===== src/rtl/game_round_sequencer.sv =====
// -----------------------------------------------------------------------------
// game_round_sequencer
//
// Round and score controller for the bouncing-ball game. It sits above the
// ball motion engine. It gates ball motion (ball_run) and re-serves the ball
// (ball_engine_rst). It watches the ball X position and the collision detector
// to award points and count rallies. The game ends when either side reaches
// WIN_SCORE.
//
// Every output is registered. An input event therefore shows up on the
// outputs exactly one clock later. There is a single clock domain.
//
// Ports
//   clk_25MHZ          in   1        pixel clock
//   reset              in   1        synchronous, active-high, overrides all
//   upscale            in   1        1: 640-wide field, 0: 320-wide field
//   start_btn          in   1        debounced start level (rising edge used)
//   frame_tick         in   1        one-cycle pulse per video frame
//   ball_x_in          in   10       current ball X from the motion engine
//   collision_detected in   1        paddle/ball hit level
//   ball_run           out  1        motion engine may move the ball
//   ball_engine_rst    out  1        one-cycle pulse: re-serve the ball
//   score_p            out  SCORE_W  player score (ball reached right edge)
//   score_c            out  SCORE_W  computer score (ball reached X==0)
//   rally_cnt          out  RALLY_W  hits in the current rally, saturating
//   game_over          out  1        high while in OVER
//   state_out          out  3        IDLE=0 SERVE=1 PLAY=2 POINT=3 OVER=4
// -----------------------------------------------------------------------------
module game_round_sequencer #(
   parameter int SCORE_W      = 4,
   parameter int WIN_SCORE    = 5,
   parameter int SERVE_FRAMES = 60,
   parameter int POINT_FRAMES = 30,
   parameter int RALLY_W      = 8
) (
   input  logic               clk_25MHZ,
   input  logic               reset,
   input  logic               upscale,
   input  logic               start_btn,
   input  logic               frame_tick,
   input  logic [9:0]         ball_x_in,
   input  logic               collision_detected,
   output logic               ball_run,
   output logic               ball_engine_rst,
   output logic [SCORE_W-1:0] score_p,
   output logic [SCORE_W-1:0] score_c,
   output logic [RALLY_W-1:0] rally_cnt,
   output logic               game_over,
   output logic [2:0]         state_out
);

   // Shared frame counter: one counter serves both SERVE and POINT, because
   // only one of those waits can be running at any time.
   localparam int FRAME_MAX = (SERVE_FRAMES > POINT_FRAMES) ? SERVE_FRAMES : POINT_FRAMES;
   localparam int FRAME_W   = $clog2(FRAME_MAX + 1);

   localparam logic [FRAME_W-1:0] SERVE_LAST = FRAME_W'(SERVE_FRAMES);
   localparam logic [FRAME_W-1:0] POINT_LAST = FRAME_W'(POINT_FRAMES);
   localparam logic [SCORE_W-1:0] WIN_VAL    = SCORE_W'(WIN_SCORE);

   // Right-edge threshold is the field width minus the 20-pixel ball width.
   localparam logic [9:0] R_EDGE_WIDE   = 10'd620;
   localparam logic [9:0] R_EDGE_NARROW = 10'd300;

   typedef enum logic [2:0] {
      ST_IDLE  = 3'd0,
      ST_SERVE = 3'd1,
      ST_PLAY  = 3'd2,
      ST_POINT = 3'd3,
      ST_OVER  = 3'd4
   } state_t;

   state_t state_reg, state_next;

   logic [FRAME_W-1:0] frame_reg,   frame_next;
   logic [SCORE_W-1:0] score_p_reg, score_p_next;
   logic [SCORE_W-1:0] score_c_reg, score_c_next;
   logic [RALLY_W-1:0] rally_reg,   rally_next;

   logic start_d_reg;
   logic coll_d_reg;

   logic ball_run_reg,   ball_run_next;
   logic engine_rst_reg, engine_rst_next;
   logic game_over_reg,  game_over_next;

   logic               start_rise;
   logic               hit_rise;
   logic [9:0]         r_edge;
   logic [FRAME_W-1:0] frame_inc;
   logic               win_reached;

   // Edge detectors. The delayed copies are sampled every cycle in every
   // state, so a level held across a state change never reads as a new edge.
   assign start_rise  = start_btn & ~start_d_reg;
   assign hit_rise    = collision_detected & ~coll_d_reg;

   // upscale may change on any cycle; the threshold follows it directly.
   assign r_edge      = upscale ? R_EDGE_WIDE : R_EDGE_NARROW;
   assign frame_inc   = frame_reg + 1'b1;
   assign win_reached = (score_p_reg == WIN_VAL) || (score_c_reg == WIN_VAL);

   // --------------------------------------------------------------------
   // State and datapath registers
   // --------------------------------------------------------------------
   always_ff @(posedge clk_25MHZ) begin
      if (reset) begin
         state_reg      <= ST_IDLE;
         frame_reg      <= '0;
         score_p_reg    <= '0;
         score_c_reg    <= '0;
         rally_reg      <= '0;
         start_d_reg    <= 1'b0;
         coll_d_reg     <= 1'b0;
         ball_run_reg   <= 1'b0;
         engine_rst_reg <= 1'b0;
         game_over_reg  <= 1'b0;
      end else begin
         state_reg      <= state_next;
         frame_reg      <= frame_next;
         score_p_reg    <= score_p_next;
         score_c_reg    <= score_c_next;
         rally_reg      <= rally_next;
         start_d_reg    <= start_btn;
         coll_d_reg     <= collision_detected;
         ball_run_reg   <= ball_run_next;
         engine_rst_reg <= engine_rst_next;
         game_over_reg  <= game_over_next;
      end
   end

   // --------------------------------------------------------------------
   // Next-state and datapath update
   // --------------------------------------------------------------------
   always_comb begin
      state_next   = state_reg;
      frame_next   = frame_reg;
      score_p_next = score_p_reg;
      score_c_next = score_c_reg;
      rally_next   = rally_reg;

      case (state_reg)
         // A new game starts the same way from power-up and after a win.
         ST_IDLE, ST_OVER: begin
            if (start_rise) begin
               state_next   = ST_SERVE;
               frame_next   = '0;
               score_p_next = '0;
               score_c_next = '0;
               rally_next   = '0;
            end
         end

         ST_SERVE: begin
            if (frame_tick) begin
               if (frame_inc == SERVE_LAST) begin
                  state_next = ST_PLAY;
                  frame_next = '0;
               end else begin
                  frame_next = frame_inc;
               end
            end
         end

         // A fresh hit takes priority. When the ball touches the paddle on
         // the same cycle that X reads 0, the hit wins and no point is given.
         ST_PLAY: begin
            if (hit_rise) begin
               if (rally_reg != {RALLY_W{1'b1}}) begin
                  rally_next = rally_reg + 1'b1;
               end
            end else if (ball_x_in == 10'd0) begin
               if (score_c_reg < WIN_VAL) begin
                  score_c_next = score_c_reg + 1'b1;
               end
               state_next = ST_POINT;
               frame_next = '0;
            end else if (ball_x_in >= r_edge) begin
               if (score_p_reg < WIN_VAL) begin
                  score_p_next = score_p_reg + 1'b1;
               end
               state_next = ST_POINT;
               frame_next = '0;
            end
         end

         ST_POINT: begin
            if (frame_tick) begin
               if (frame_inc == POINT_LAST) begin
                  frame_next = '0;
                  if (win_reached) begin
                     state_next = ST_OVER;
                  end else begin
                     state_next = ST_SERVE;
                     rally_next = '0;
                  end
               end else begin
                  frame_next = frame_inc;
               end
            end
         end

         default: begin
            state_next = ST_IDLE;
            frame_next = '0;
         end
      endcase
   end

   // --------------------------------------------------------------------
   // Output decode
   // The outputs are decoded from the state being entered and then
   // registered. As a result they change on the same edge as state_out.
   // --------------------------------------------------------------------
   always_comb begin
      ball_run_next   = (state_next == ST_PLAY);
      game_over_next  = (state_next == ST_OVER);
      // Every entry into SERVE re-serves the ball: from IDLE, from OVER and
      // after a point.
      engine_rst_next = (state_next == ST_SERVE) && (state_reg != ST_SERVE);
   end

   assign ball_run        = ball_run_reg;
   assign ball_engine_rst = engine_rst_reg;
   assign score_p         = score_p_reg;
   assign score_c         = score_c_reg;
   assign rally_cnt       = rally_reg;
   assign game_over       = game_over_reg;
   assign state_out       = state_reg;

endmodule


===== config.mk =====
export PLATFORM = ihp-sg13g2
export DESIGN_NAME = game_round_sequencer
export DESIGN_NICKNAME = d
export VERILOG_FILES = /design/src/rtl/game_round_sequencer.sv
export SDC_FILE = /design/constraint.sdc
export NUM_CORES = 1
export LEC_CHECK = 0
export BUFFER_PORTS_ARGS = -buffer_cell sg13g2_buf_2
export CELL_PAD_IN_SITES_DETAIL_PLACEMENT = 0
export CELL_PAD_IN_SITES_GLOBAL_PLACEMENT = 2
export CORE_MARGIN = 22
export CORE_UTILIZATION = 32
export DETAILED_ROUTE_END_ITERATION = 16
export PLACE_DENSITY_LB_ADDON = 0.15
export SLEW_MARGIN = 20
export SYNTH_ARGS = -nofsm -noshare
export SYNTH_HDL_FRONTEND = slang
export SYNTH_SLANG_ARGS = --single-unit

===== constraint.sdc =====
create_clock -name clk_25MHZ -period 1.2 [get_ports clk_25MHZ]
set_input_delay 0.06 -clock clk_25MHZ [delete_from_list [all_inputs] [get_ports clk_25MHZ]]
set_output_delay 0.06 -clock clk_25MHZ [all_outputs]
set_load 0.01 [all_outputs]

Word level (Yosys, flattened, before mapping)
Index checks and enable logic that the tools add are counted.

cells by class
  add/subtract/negate cells = 4
  multipliers = 0
  div/mod/pow operators = 0
  magnitude comparators = 3
  equality and inequality tests = 27
  shift-type cells = 0
  muxes and demuxes = 37
  bitwise gates (word level) = 4
  reductions and logical operators = 11

operators by type and width
  cell                                                                   count
  6-bit 2-to-1 mux                                                       8
  8-bit 2-to-1 mux                                                       6
  4-bit 2-to-1 mux                                                       8
  3-bit 2-to-1 mux                                                       9
  2-bit inequality test, second input constant                           13
  6-bit case mux with 4 select lines                                     1
  8-bit case mux with 3 select lines                                     1
  4-bit case mux with 2 select lines                                     2
  3-bit case mux with 4 select lines                                     1
  10-bit greater-or-equal comparator                                     1
  10-bit logical NOT                                                     1
  10-bit 2-to-1 mux                                                      1
  5-bit AND reduction                                                    2
  3-bit by 2-bit equality test with 1-bit output, second input constant  3
  4-bit by 1-bit adder with 4-bit output, second input constant          2
  8-bit by 1-bit adder with 8-bit output, second input constant          1
  4-bit by 3-bit equality test with 1-bit output, second input constant  2
  4-bit by 3-bit < comparator with 1-bit output, second input constant   2
  8-bit inequality test, second input constant                           1
  7-bit AND reduction                                                    1
  6-bit by 1-bit adder with 6-bit output, second input constant          1
  3-bit by 1-bit equality test with 1-bit output, second input constant  2
  3-bit equality test, second input constant                             2
  6-bit by 5-bit equality test with 1-bit output, second input constant  1
  other kinds (12)                                                       14

storage, ports and cells
  bits in registers = 30
  bits in latches = 0
  bits in writable memories = 0
  bits in read-only memories = 0
  input port bits = 16
  output and inout port bits = 22
  logic and storage cells = 96
  memories = 0

Depth between registers and ports, before layout
Gate-level depths: netlist of the first run.

  depth after elaboration = 8
  gate-level depth with buffers = 8
  depth with buffers taken out = 6

Least setup slack after synthesis of the first run
OpenSTA, ideal clock, no wires.

  path type = flip-flop to flip-flop
  start = register frame_reg[0]
  end = register rally_reg[1], in the netlist rally_cnt[1]
  setup time = 121 ps
  arrival time = 1,087 ps
  data required time = 1,079 ps
  path slack = -8 ps
  stages on the path, launching flop included = 8
  path buffers = 1
  clock period less this slack = 1,208 ps
  cell sequence = dfrbpq_1 and4_1 nand3_1 a22oi_1 nand3_1 buf_4 or4_1 a21oi_2

on the way
  cells in the longest elaborated chain, start to end = 4

RTL lines
  item                                            RTL line  RTL
  from (decl)                                     75        logic [FRAME_W-1:0] frame_reg, frame_next;
  from (signal assigned)                          120       frame_reg <= frame_next;
  6-bit by 1-bit adder with 6-bit output          100       assign frame_inc = frame_reg + 1'b1;
  6-bit by 5-bit equality test with 1-bit output  189       if (frame_inc == POINT_LAST) begin
  2-bit inequality test (no line)                 --
  7-bit AND reduction (no line)                   --
  to (signal assigned)                            123       rally_reg <= rally_next;
  to (decl)                                       78        logic [RALLY_W-1:0] rally_reg, rally_next;

No other way between the ends.
A chain may end at the register's enable or synchronous reset.

Worst setup path after layout of the first run
Ends and elaborated chain as after synthesis.

==> insert_results.sql, run 1 <==
INSERT INTO impl_metrics (metric_group, metric, value, unit) VALUES
('floorplan', 'die_height', '146', 'microns'),
('floorplan', 'tapCellCount', '0', ''),
('critical_path', 'cpMaxStageDelayCell', 'sg13g2_dfrbpq_1', ''),
('placement', 'dp_cells', '344', ''),
('drt', 'drc_violations', '0', ''),
('floorplan', 'initial_utilization', '33.2', '%'),
('cts', 'clk_transition_reported_paths', '0.04', 'ns'),
('sta', 'timing_hold_violations_final', '0', ''),
('layout', 'n_antenna_cell', '0', ''),
('yosys', 'synth.avg_cell_area', '14.3', 'sq um'),
('power_and_ir_drop', 'pwr-share-comb', '9.1', '%'),
('critical_path', 'critical_path_sink_type', 'register', ''),
('cts', 'clock_sinks', '29', ''),
('critical_path', 'crit_path_cell_trace', 'and4_1, nand3_1, a22oi_1, nand3_1, buf_4, or4_1, a21oi_2', ''),
('critical_path', 'setup.worst_path.start_class', 'register', ''),
('sta', 'achievable-frequency', '849', 'MHz'),
('critical_path', 'worst_ep_required_time', '1.30', 'ns'),
('min_path', 'min_to', 'frame_reg[1]', ''),
('cts', 'tritoncts', 'built', ''),
('sta', 'finalClockSkew', '0.00869', 'ns'),
('yosys', 'netlist-cell-type-count', '34', ''),
('grt', 'pin_count_of_the_biggest_net_entering_global_routing', '9', ''),
('layout', 'drive_gt1_share', '20.9', '%'),
('grt', 'gr-usage-all-layers', '5.13', '%'),
('min_path', 'timing.hold.worst.start', 'reset', ''),
('yosys', 'syn_inst_count', '231', ''),
('critical_path', 'timing_worst_setup_path_type', 'reg -> reg', ''),
('sta', 'report.final.slew_viol_count', '0', ''),
('critical_path', 'reg2reg_depth', '7', ''),
('min_path', 'timing.hold.worst.class', 'in -> reg', ''),
('floorplan', 'die_x', '146', 'microns'),
('grt', 'grt_pass1_wl', '12.1', 'mm'),
('sta', 'timing.final.crit_period', '1.18', 'ns'),
('critical_path', 'worstPathArrival', '1.28', 'ns'),
('cts', 'ctsHtreeMaxLevel', '3', ''),
('drt', 'drt-wirelength-per-cell', '21.3', 'microns'),
('drt', 'routed_via_density', '5.31', ''),
('placement', 'io_buffer_count', '37', ''),
('grt', 'grt_overflow', '0', ''),
('run_status', 'status', 'completed', ''),
('power_and_ir_drop', 'power_frac_seq', '64.9', '%'),
('drt', 'routed.top_layer', 'Metal5', ''),
('power_and_ir_drop', 'max-vdd-ir-drop', '0.00724', 'V'),
('sta', 'timing.max_slew.rel_slack', '91.6', '%'),
('min_path', 'hold-path-cell-count', '2', ''),
('layout', 'synthToLayoutAreaGrowth', '34.6', '%'),
('layout', 'finalNonFillerCells', '363', ''),
('critical_path', 'worst_path_largest_cell_delay', '0.19', 'ns'),
('yosys', 'yosysWarnings', '1', ''),
('placement', 'place_hpwl', '6.28', 'mm'),
('floorplan', 'floorplan.rows', '26', ''),
('drt', 'final_antenna_net_count', '0', ''),
('cts', 'ctsLongestPathBuffers', '2', ''),
('cts', 'worstSkewPairLatency', '0.23', 'ns'),
('sta', 'drv_fanout', '0', ''),
('drt', 'route.layer.metal2.wl', '4.10', 'mm'),
('drt', 'drt_first_iter_violations', '100', ''),
('power_and_ir_drop', 'portion_of_total_power_attributed_to_the_clock_network', '26.0', '%'),
('layout', 'fillers', '667', ''),
('critical_path', 'critical_path.most_common_cell', 'sg13g2_nand3_1', ''),
('power_and_ir_drop', 'power_density', '462', 'nW/um^2'),
('yosys', 'postSynthRegisterBits', '29', ''),
('power_and_ir_drop', 'cellInternalPower', '1.69', 'mW'),
('floorplan', 'fp.coreArea', '9950', 'sq um'),
('run', 'max_cap_violations', '0', ''),
('yosys', 'yosysSeqAreaShare', '43.0', '%'),
('sta', 'post-route-period-util', '98.2', '%'),
('power_and_ir_drop', 'p_sw', '0.369', 'mW'),
('drt', 'routed_wl', '7.73', 'mm'),
('sta', 'setup_viol', '0', ''),
('cts', 'clock_tree.root_cell', 'sg13g2_buf_4', '');
-- power groups by stage --
stage,Sequential (mW),Clock (mW),Combinational [mW]
2_1_floorplan,1.35,0,0.110
3_3_place_gp,1.35,0,0.176
3_5_place_dp,1.35,0,0.175
4_1_cts,1.33,0.554,0.182
5_1_grt,1.33,0.598,0.210
6_report,1.33,0.535,0.187
-- layout make-up --
type | instances | area (sq um) | area share [%]
timing repair buffer | 98 | 811 | 18.2
clock inverter | 3 | 16.3 | 0.367
inverter | 16 | 87.1 | 1.96
sequential | 29 | 1430 | 32.0
clock buffer | 9 | 131 | 2.93
tie | 29 | 210 | 4.73
multi-input combinational | 179 | 1770 | 39.8
-- stage by stage --
stage / setup slack, ns / hold slack (ns) / util (%) / total power, mW / area (sq um)
floorplan: 0.00494 / 0.150 / - / 1.46 / 3510
global placement: -0.0291 / 0.222 / 41.8 / 1.52 / 4160
detailed placement: -0.0148 / 0.227 / 41.8 / 1.52 / 4160
CTS: -0.00787 / 0.0111 / 43.8 / 2.07 / 4360
global route: -0.0657 / 0.0133 / 44.7 / 2.14 / 4450
finish: 0.0218 / 0.0166 / 44.7 / 2.06 / 4450
-- metal layers --
metal,GRT usage (%),up-vias
Metal3,8.54,26
Metal2,12.4,831
Metal1,-,1068
Metal5,0,-
Metal4,0,2
-- logic make-up (layout without fill, tap and decap cells) --
kind of cell | after synthesis | after routing | share of synthesized area [%]
flops | 29 | 29 | 43.0
simple gates | 124 | 124 | 34.0
compound gates | 52 | 52 | 16.1
buf+inv | 22 | 126 | 5.16
xor+xnor | 1 | 1 | 0.439
mux | 2 | 2 | 1.15
other cells | 1 | 29 | 0.219
-- cells in the final DEF (no fill, tap or decap), types with 4 or more instances in the layout --
cell type        instances
sg13g2_buf_1            54
sg13g2_buf_2            41
sg13g2_tiehi            29
sg13g2_dfrbpq_1         26
sg13g2_nand2_1          22
sg13g2_inv_1            19
sg13g2_a21oi_1          18
sg13g2_o21ai_1          17
sg13g2_nor2_1           15
sg13g2_nor2b_1          14
sg13g2_nand3_1          13
sg13g2_buf_4            10
sg13g2_nand2b_1          9
sg13g2_a22oi_1           8
sg13g2_nor3_1            7
sg13g2_and2_1            7
sg13g2_nor2_2            6
sg13g2_a221oi_1          5
sg13g2_nand4_1           4
-- synth_stat cells --
library cell     instances  area (sq um)
sg13g2_nand4_1           4          43.5
sg13g2_or3_1             1          12.7
sg13g2_mux2_1            1          18.1
sg13g2_nor4_1            3          32.7
sg13g2_or4_1             3          43.5
sg13g2_buf_4             3          43.5
sg13g2_xor2_1            1          14.5
sg13g2_nor2_1           21           152
sg13g2_nor2b_2           1          12.7
sg13g2_and2_1            7          63.5
sg13g2_a21o_1            1          12.7
sg13g2_nor2b_1          15           136
sg13g2_a21oi_2           3          43.5
sg13g2_o21ai_1          17           154
sg13g2_or3_2             1          14.5
sg13g2_buf_1             1          7.26
sg13g2_nor3_1           10          90.7
sg13g2_nand3b_1          3          38.1
sg13g2_a221oi_1          5          72.6
sg13g2_buf_2             1          9.07
sg13g2_inv_1            16          87.1
sg13g2_and4_1            1          14.5
sg13g2_and3_1            2          25.4
sg13g2_and4_2            2          32.7
sg13g2_mux2_2            1          20.0
sg13g2_buf_8             1          23.6
sg13g2_nand2b_1         10          90.7
sg13g2_a22oi_1           8          86.8
sg13g2_tiehi             1          7.26
sg13g2_dfrbpq_1         29          1420
sg13g2_nand3_1          13           118
sg13g2_a21oi_1          18           163
sg13g2_nand2_1          24           174
sg13g2_or2_1             3          27.2
-- worst max path at each step --
stage	start	end	slack [ns]	cells after the start
CTS	state_out[1]	frame_reg[0]	-0.008	7
global route	frame_reg[0]	rally_cnt[1]	-0.07	7
detailed placement	frame_reg[4]	rally_cnt[1]	-0.01	7
floorplan	frame_reg[0]	rally_cnt[1]	0.005	7
global placement	ball_x_in[9]	frame_reg[0]	-0.03	7
finish	frame_reg[0]	rally_cnt[1]	0.02	7
-- timing repair --
item                       CTS  global route
setup buffers                1             5
resized for setup            4            16
pin swaps                    2             9
hold buffers                 2             0
setup endpoints to repair    4            22
hold endpoints to repair     2             0
-- worst max-delay path, delay by kind of cell, from the launching register on --
family                 cells  cell delay (ns)
AND/OR/NAND/NOR            4             0.56
buffers and inverters      1             0.12
AO/OA/AOI/OAI              2             0.19
flip-flops                 1             0.19
Power figures use the tool's default switching activity.
==> run 2: changes to the inputs <==
--- a/config.mk
+++ b/config.mk
@@ -5,13 +5,15 @@
 export SDC_FILE = /design/constraint.sdc
 export NUM_CORES = 1
 export LEC_CHECK = 0
+export ABC_AREA = 1
 export BUFFER_PORTS_ARGS = -buffer_cell sg13g2_buf_2
 export CELL_PAD_IN_SITES_DETAIL_PLACEMENT = 0
 export CELL_PAD_IN_SITES_GLOBAL_PLACEMENT = 2
 export CORE_MARGIN = 22
-export CORE_UTILIZATION = 32
+export CORE_UTILIZATION = 31
 export DETAILED_ROUTE_END_ITERATION = 16
 export PLACE_DENSITY_LB_ADDON = 0.15
+export REMOVE_ABC_BUFFERS = 1
 export SLEW_MARGIN = 20
 export SYNTH_ARGS = -nofsm -noshare
 export SYNTH_HDL_FRONTEND = slang
==> insert_results.sql, run 2 <==
INSERT INTO impl_metrics (metric_group, metric, value, unit) VALUES
('grt', 'gr-usage-all-layers', '4.79', '%'),
('cts', 'ctsHtreeMaxLevel', '3', ''),
('power_and_ir_drop', 'netSwitchingFraction', '20.8', '%'),
('placement', 'place_hpwl', '5.71', 'mm'),
('sta', 'setup_viol', '0', ''),
('power_and_ir_drop', 'max-vdd-ir-drop', '0.0108', 'V'),
('min_path', 'hold-path-cell-count', '2', ''),
('power_and_ir_drop', 'pwr-share-comb', '14.8', '%'),
('yosys', 'netlist_area', '3340', 'sq um'),
('power_and_ir_drop', 'p_sw', '0.472', 'mW'),
('sta', 'timing.final.crit_period', '1.19', 'ns'),
('critical_path', 'cp_max_fo', '7', ''),
('drt', 'drt-wirelength-per-cell', '18.8', 'microns'),
('yosys', 'ys_dominant_reg_cell', 'sg13g2_dfrbpq_1', ''),
('cts', 'worstSkewPairLatency', '0.23', 'ns'),
('floorplan', 'die_area', '21800', 'sq um'),
('sta', 'timing_hold_violations_final', '0', ''),
('yosys', 'synth_area_leader_cell', 'sg13g2_dfrbpq_1', ''),
('sta', 'timing.hold.ws', '0.0404', 'ns'),
('drt', 'drt_first_iter_violations', '64', ''),
('yosys', 'yosysSeqAreaShare', '42.6', '%'),
('layout', 'largest_register_ff_count', '8', ''),
('placement', 'dpl-instance-area', '4120', 'sq um'),
('critical_path', 'timing.reg2reg.setup_slack', '0.01', 'ns'),
('layout', 'top_library_cells_by_usage_in_the_layout_fill_and_taps_aside', 'sg13g2_buf_2 (43), sg13g2_buf_1 (43), sg13g2_nand2_1 (34)', ''),
('drt', 'drtPass1Iterations', '4', ''),
('power_and_ir_drop', 'portion_of_total_power_attributed_to_the_clock_network', '24.0', '%'),
('sta', 'timing.max_slew.rel_slack', '90.0', '%'),
('yosys', 'post_synth_top_area_share', '42.6', '%'),
('floorplan', 'initial_utilization', '31.7', '%'),
('yosys', 'synth.most_common_cell', 'sg13g2_nand2_1', ''),
('layout', 'drive_gt1_share', '30.2', '%'),
('power_and_ir_drop', 'power_frac_seq', '61.3', '%'),
('drt', 'via_count', '1857', ''),
('drt', 'drc_violations', '0', ''),
('power_and_ir_drop', 'cellInternalPower', '1.79', 'mW'),
('grt', 'pin_count_of_the_biggest_net_entering_global_routing', '9', ''),
('grt', 'initial_antenna_violation_count', '0', ''),
('sta', 'drv_fanout', '0', ''),
('layout', 'fillers', '711', ''),
('cts', 'clock_tree.root_cell', 'sg13g2_buf_4', ''),
('layout', 'synthToLayoutAreaGrowth', '37.7', '%'),
('cts', 'tritoncts', 'built', ''),
('grt', 'grt_pass1_wl', '11.4', 'mm'),
('layout', 'finalNetCount', '399', ''),
('critical_path', 'setup.worst_path.start_class', 'register', ''),
('floorplan', 'tapCellCount', '0', ''),
('power_and_ir_drop', 'power_density', '493', 'nW/um^2'),
('yosys', 'yosysWarnings', '1', ''),
('yosys', 'synth.avg_cell_area', '13.0', 'sq um'),
('cts', 'clk_transition_reported_paths', '0.04', 'ns'),
('run', 'max_cap_violations', '0', ''),
('layout', 'n_antenna_cell', '0', ''),
('floorplan', 'die_x', '148', 'microns'),
('yosys', 'postSynthRegisterBits', '29', ''),
('grt', 'grt_overflow', '0', ''),
('layout', 'area_used_by_multi_input_combinational_logic', '1780', 'sq um'),
('critical_path', 'worst_ep_required_time', '1.30', 'ns'),
('cts', 'ctsLongestPathBuffers', '2', ''),
('layout', 'final-seq-area', '1430', 'sq um'),
('floorplan', 'floorplan.rows', '27', ''),
('layout', 'fin_area', '4590', 'sq um'),
('grt', 'via_count_of_the_first_global_routing_pass', '1928', ''),
('critical_path', 'worstPathArrival', '1.28', 'ns'),
('power_and_ir_drop', 'leakage_power_total', '381', 'nW'),
('critical_path', 'reg2reg_depth', '8', ''),
('floorplan', 'io_pins', '38', ''),
('run_status', 'status', 'completed', ''),
('drt', 'final_antenna_net_count', '0', ''),
('yosys', 'yosys-top-cells-count', 'sg13g2_nand2_1 (42), sg13g2_nor2_1 (37), sg13g2_inv_1 (30), sg13g2_dfrbpq_1 (29), sg13g2_a21oi_1 (24)', ''),
('sta', 'setup_repair_after_global_routing_missed_its_margin', 'yes', ''),
('sta', 'post-route-period-util', '98.8', '%'),
('min_path', 'timing.hold.worst.class', 'in -> reg', ''),
('sta', 'achievable-frequency', '844', 'MHz'),
('placement', 'gp_routability_congestion', '0.482', ''),
('critical_path', 'critical_path_sink_type', 'register', ''),
('cts', 'total_clock_buffers_created_by_cts', '9', ''),
('yosys', 'netlist_top_cells_area', 'sg13g2_dfrbpq_1 (43%), sg13g2_nand2_1 (9.1%), sg13g2_nor2_1 (8.0%)', ''),
('floorplan', 'fp.coreArea', '10500', 'sq um'),
('placement', 'io_buffer_count', '37', ''),
('yosys', 'syn_inst_count', '256', ''),
('cts', 'clock_sinks', '29', ''),
('sta', 'tightestPinTransition', '0.251', 'ns'),
('floorplan', 'die_height', '148', 'microns'),
('critical_path', 'timing_worst_setup_path_type', 'reg -> reg', ''),
('yosys', 'netlist-cell-type-count', '25', ''),
('sta', 'finalClockSkew', '0.00691', 'ns'),
('drt', 'routed_wl', '7.22', 'mm'),
('drt', 'routed_via_density', '4.84', ''),
('sta', 'report.final.slew_viol_count', '0', '');
==> run 2: cell types whose count changed after synthesis, sizes merged, moves of 4 or more <==
cell    delta
and2       -6
nor2b      -5
nor2      +18
nand3      +4
inv       +15
nand2     +34
a221oi     -5
o21ai     -11
a21oi      +4
a22oi      -7
==> run 2: routing by layer <==
layer	track usage (%)	up-vias	wire (microns)
Metal1	-	1065	-
Metal3	7.68	12	3280
Metal5	0	-	0
Metal2	12.0	780	3880
Metal4	0	0	63
==> run 2: worst paths after layout <==
kind	startpoint	end
worst max-delay path	state_out[0]	score_c[1]
worst min-delay path	reset	rally_cnt[1]
worst max register to register	state_out[0]	score_c[1]
worst min register to register	rally_cnt[3]	rally_cnt[3]
==> run 2: repair_timing <==
action                                 CTS  global route
gates resized for setup                  4            43
setup buffers                            1            13
setup endpoints to repair               11            24
endpoints found under the hold margin    2             0
hold buffers                             2             0
pin swaps                                2            17
==> run 2: critical path: stages, from the launching register on <==
cell	delay (ns)
sg13g2_dfrbpq_2	0.20
sg13g2_buf_2	0.08
sg13g2_nor3_2	0.17
sg13g2_inv_2	0.09
sg13g2_buf_2	0.09
sg13g2_a21oi_2	0.16
sg13g2_buf_1	0.12
sg13g2_a21oi_2	0.06
sg13g2_nor3_2	0.08
==> run 2: metrics by stage <==
step	TNS, ns	worst slack (ns)	std cells	util [%]	power (mW)
after global routing	-0.921	-0.109	384	43.6	2.39
final	0	0.0145	384	43.6	2.26
after floorplan	-0.636	-0.102	279	-	1.57
after global placement	-0.0383	-0.0383	357	39.1	1.70
after detailed placement	-0.0411	-0.0161	357	39.1	1.69
after CTS	0	0.00784	372	41.1	2.26
==> run 2: layout make-up <==
| cell class | instances | area share (%) |
|---|---|---|
| inverter | 31 | 3.83 |
| timing repair buffer | 93 | 18.4 |
| clock buffer | 9 | 2.84 |
| sequential | 29 | 31.2 |
| tie | 29 | 4.58 |
| clock inverter | 3 | 0.355 |
| multi-input combinational | 190 | 38.8 |
==> run 2: power groups by stage <==
stage | Sequential [mW] | Clock, mW | Combinational (mW)
after CTS | 1.38 | 0.572 | 0.306
after detailed placement | 1.40 | 0 | 0.297
after global routing | 1.39 | 0.623 | 0.376
final | 1.39 | 0.543 | 0.334
after global placement | 1.40 | 0 | 0.300
after floorplan | 1.40 | 0 | 0.173
==> run 2: kinds of logic after synthesis <==
logic type             count (synthesis)  synth area share (%)
AND/OR/NAND/NOR                      156                  40.2
flip-flops                            29                  42.6
other                                  1                 0.218
AO/OA/AOI/OAI                         32                  8.92
buffers and inverters                 36                  7.18
XOR/XNOR                               2                 0.870
==> run 3: changes to the inputs <==
--- a/config.mk
+++ b/config.mk
@@ -6,13 +6,14 @@
 export NUM_CORES = 1
 export LEC_CHECK = 0
 export ABC_AREA = 1
-export BUFFER_PORTS_ARGS = -buffer_cell sg13g2_buf_2
 export CELL_PAD_IN_SITES_DETAIL_PLACEMENT = 0
 export CELL_PAD_IN_SITES_GLOBAL_PLACEMENT = 2
 export CORE_MARGIN = 22
-export CORE_UTILIZATION = 31
+export CORE_UTILIZATION = 34
+export CTS_CLUSTER_DIAMETER = 150
 export DETAILED_ROUTE_END_ITERATION = 16
-export PLACE_DENSITY_LB_ADDON = 0.15
+export DONT_BUFFER_PORTS = 1
+export PLACE_DENSITY_LB_ADDON = 0.1
 export REMOVE_ABC_BUFFERS = 1
 export SLEW_MARGIN = 20
 export SYNTH_ARGS = -nofsm -noshare
==> insert_results.sql, run 3 (synthesis gave the netlist of run 2 again) <==
INSERT INTO impl_metrics (metric_group, metric, value, unit) VALUES
('run_status', 'status', 'complete, but fails checks', ''),
('run_status', 'violations', 'hold timing', ''),
('power_and_ir_drop', 'leakage_power_total', '360', 'nW'),
('floorplan', 'die_x', '143', 'microns'),
('drt', 'routed_wl', '7.13', 'mm'),
('drt', 'final_antenna_net_count', '0', ''),
('drt', 'routed.top_layer', 'Metal4', ''),
('floorplan', 'die_area', '20500', 'sq um'),
('layout', 'drive_gt1_share', '18.7', '%'),
('cts', 'ctsHtreeMaxLevel', '3', ''),
('floorplan', 'tapCellCount', '0', ''),
('floorplan', 'floorplan.rows', '26', ''),
('drt', 'routed_via_density', '5.17', ''),
('critical_path', 'cp_max_fo', '6', ''),
('layout', 'n_antenna_cell', '0', ''),
('placement', 'place_hpwl', '5.64', 'mm'),
('grt', 'pin_count_of_the_biggest_net_entering_global_routing', '14', ''),
('drt', 'drc_violations', '0', ''),
('grt', 'initial_antenna_violation_count', '0', ''),
('floorplan', 'die_height', '143', 'microns'),
('cts', 'clock_sinks', '29', ''),
('layout', 'finalNetCount', '346', ''),
('sta', 'finalClockSkew', '0.00821', 'ns'),
('sta', 'post-route-period-util', '97.4', '%'),
('power_and_ir_drop', 'power_density', '545', 'nW/um^2'),
('placement', 'dp_slack', '-0.0187', 'ns'),
('layout', 'largest_register_ff_count', '8', ''),
('grt', 'gr-usage-all-layers', '5.08', '%'),
('critical_path', 'worst_ep_required_time', '1.31', 'ns'),
('placement', 'io_buffer_count', '0', ''),
('sta', 'timing.max_slew.rel_slack', '90.4', '%'),
('critical_path', 'cpMaxStageDelayCell', 'sg13g2_dfrbpq_2', ''),
('sta', 'timing_hold_violations_final', '10', ''),
('cts', 'tritoncts', 'built', ''),
('layout', 'final_common_cell', 'sg13g2_nand2_1', ''),
('drt', 'drt_first_iter_violations', '65', ''),
('cts', 'total_clock_buffers_created_by_cts', '9', ''),
('sta', 'timing.hold.ws', '-0.125', 'ns'),
('cts', 'worstSkewPairLatency', '0.23', 'ns'),
('sta', 'setup_ws', '0.0309', 'ns'),
('floorplan', 'initial_utilization', '34.3', '%'),
('critical_path', 'worst_path_largest_cell_delay', '0.20', 'ns'),
('power_and_ir_drop', 'post-layout-total-power', '2.21', 'mW'),
('run', 'max_cap_violations', '0', ''),
('sta', 'setup_viol', '0', ''),
('floorplan', 'io_pins', '38', ''),
('sta', 'drv_fanout', '0', ''),
('cts', 'ctsLongestPathBuffers', '2', ''),
('grt', 'via_count_of_the_first_global_routing_pass', '1767', ''),
('drt', 'wl_metal4', '77', 'microns'),
('grt', 'grt_pass1_wl', '11.0', 'mm'),
('sta', 'setup_repair_after_global_routing_missed_its_margin', 'yes', ''),
('critical_path', 'setup.worst_path.start_class', 'register', ''),
('sta', 'report.final.slew_viol_count', '0', ''),
('drt', 'via_count', '1712', ''),
('critical_path', 'critical_path.most_common_cell', 'sg13g2_nand2_2', ''),
('drt', 'drt-wirelength-per-cell', '21.5', 'microns'),
('layout', 'synthToLayoutAreaGrowth', '21.9', '%'),
('sta', 'setup_total_negative_slack', '0', 'ns'),
('critical_path', 'critical_path_sink_type', 'register', ''),
('layout', 'top_library_cells_by_usage_in_the_layout_fill_and_taps_aside', 'sg13g2_nand2_1 (38), sg13g2_inv_1 (33), sg13g2_nor2_1 (32)', ''),
('drt', 'routed-wl-metal3', '3.24', 'mm'),
('drt', 'route.layer.metal2.wl', '3.81', 'mm'),
('placement', 'gp_routability_congestion', '0.481', ''),
('power_and_ir_drop', 'max-vdd-ir-drop', '0.00667', 'V'),
('critical_path', 'timing_worst_setup_path_type', 'reg -> reg', ''),
('sta', 'achievable-frequency', '855', 'MHz'),
('critical_path', 'crit_path_cell_trace', 'nand2_2, nor2_2, nand2_2, nand2b_1, nand3_1, nand2_2, nand2_2, nor2b_2, buf_8, nand2b_1, a21oi_1', ''),
('min_path', 'timing.hold.worst.class', 'in -> reg', ''),
('sta', 'timing.final.crit_period', '1.17', 'ns'),
('grt', 'grt_overflow', '0', ''),
('cts', 'cts_hold_buffers', '2', ''),
('cts', 'clock_tree.root_cell', 'sg13g2_buf_4', ''),
('sta', 'tightestPinTransition', '0.240', 'ns'),
('cts', 'clk_transition_reported_paths', '0.04', 'ns'),
('layout', 'fillers', '665', ''),
('critical_path', 'worstPathArrival', '1.28', 'ns'),
('drt', 'drtPass1Iterations', '4', ''),
('floorplan', 'fp.coreArea', '9720', 'sq um');
run 3: critical path, delay by kind of cell, from the launching register on:
family	cells	cell delay, ns
AO/OA/AOI/OAI	1	0.06
buffers and inverters	1	0.11
flip-flops	1	0.20
AND/OR/NAND/NOR	9	0.68
run 3: metrics by stage:
| step | std cells | cell area, sq um | util [%] |
|---|---|---|---|
| global placement | 314 | 3730 | 38.4 |
| global route | 331 | 4070 | 41.8 |
| detailed placement | 314 | 3730 | 38.4 |
| finish | 331 | 4070 | 41.8 |
| floorplan | 279 | 3470 | - |
| CTS | 328 | 3920 | 40.4 |
run 3: metal layers:
layer   up-vias  track usage [%]
Metal1      964                -
Metal3       15             8.05
Metal5        -                0
Metal2      733             12.9
Metal4        0                0
run 3: worst paths after layout:
| path | start | endpoint | slack (ns) | depth (start not counted) |
|---|---|---|---|---|
| hold reg to reg | frame_reg[2] | frame_reg[2] | 0.32 | 2 |
| setup reg to reg | frame_reg[1] | rally_cnt[1] | 0.03 | 11 |
| hold / removal | reset | rally_cnt[1] | -0.12 | 1 |
| setup / recovery | frame_reg[1] | rally_cnt[1] | 0.03 | 11 |
run 3: report_power, final:
group          internal, mW  switching [mW]  total, mW
sequential             1.36          0.0220       1.39
combinational         0.114           0.169      0.284
clock                 0.281           0.263      0.545
total                  1.76           0.454       2.21
run 3: timing repair:
action | CTS | global route
endpoints found under the hold margin | 12 | 10
endpoints found under the setup margin | 4 | 21
pin swaps | 0 | 10
setup buffers | 0 | 3
gates resized for setup | 2 | 29
run 3: cell type report:
cell class                 count  area, sq um  area share [%]
sequential                    29         1430            35.2
multi-input combinational    190         1740            42.7
clock inverter                 3         16.3           0.402
clock buffer                   9          131            3.21
inverter                      31          171            4.19
timing repair buffer          40          368            9.06
tie                           29          210            5.18
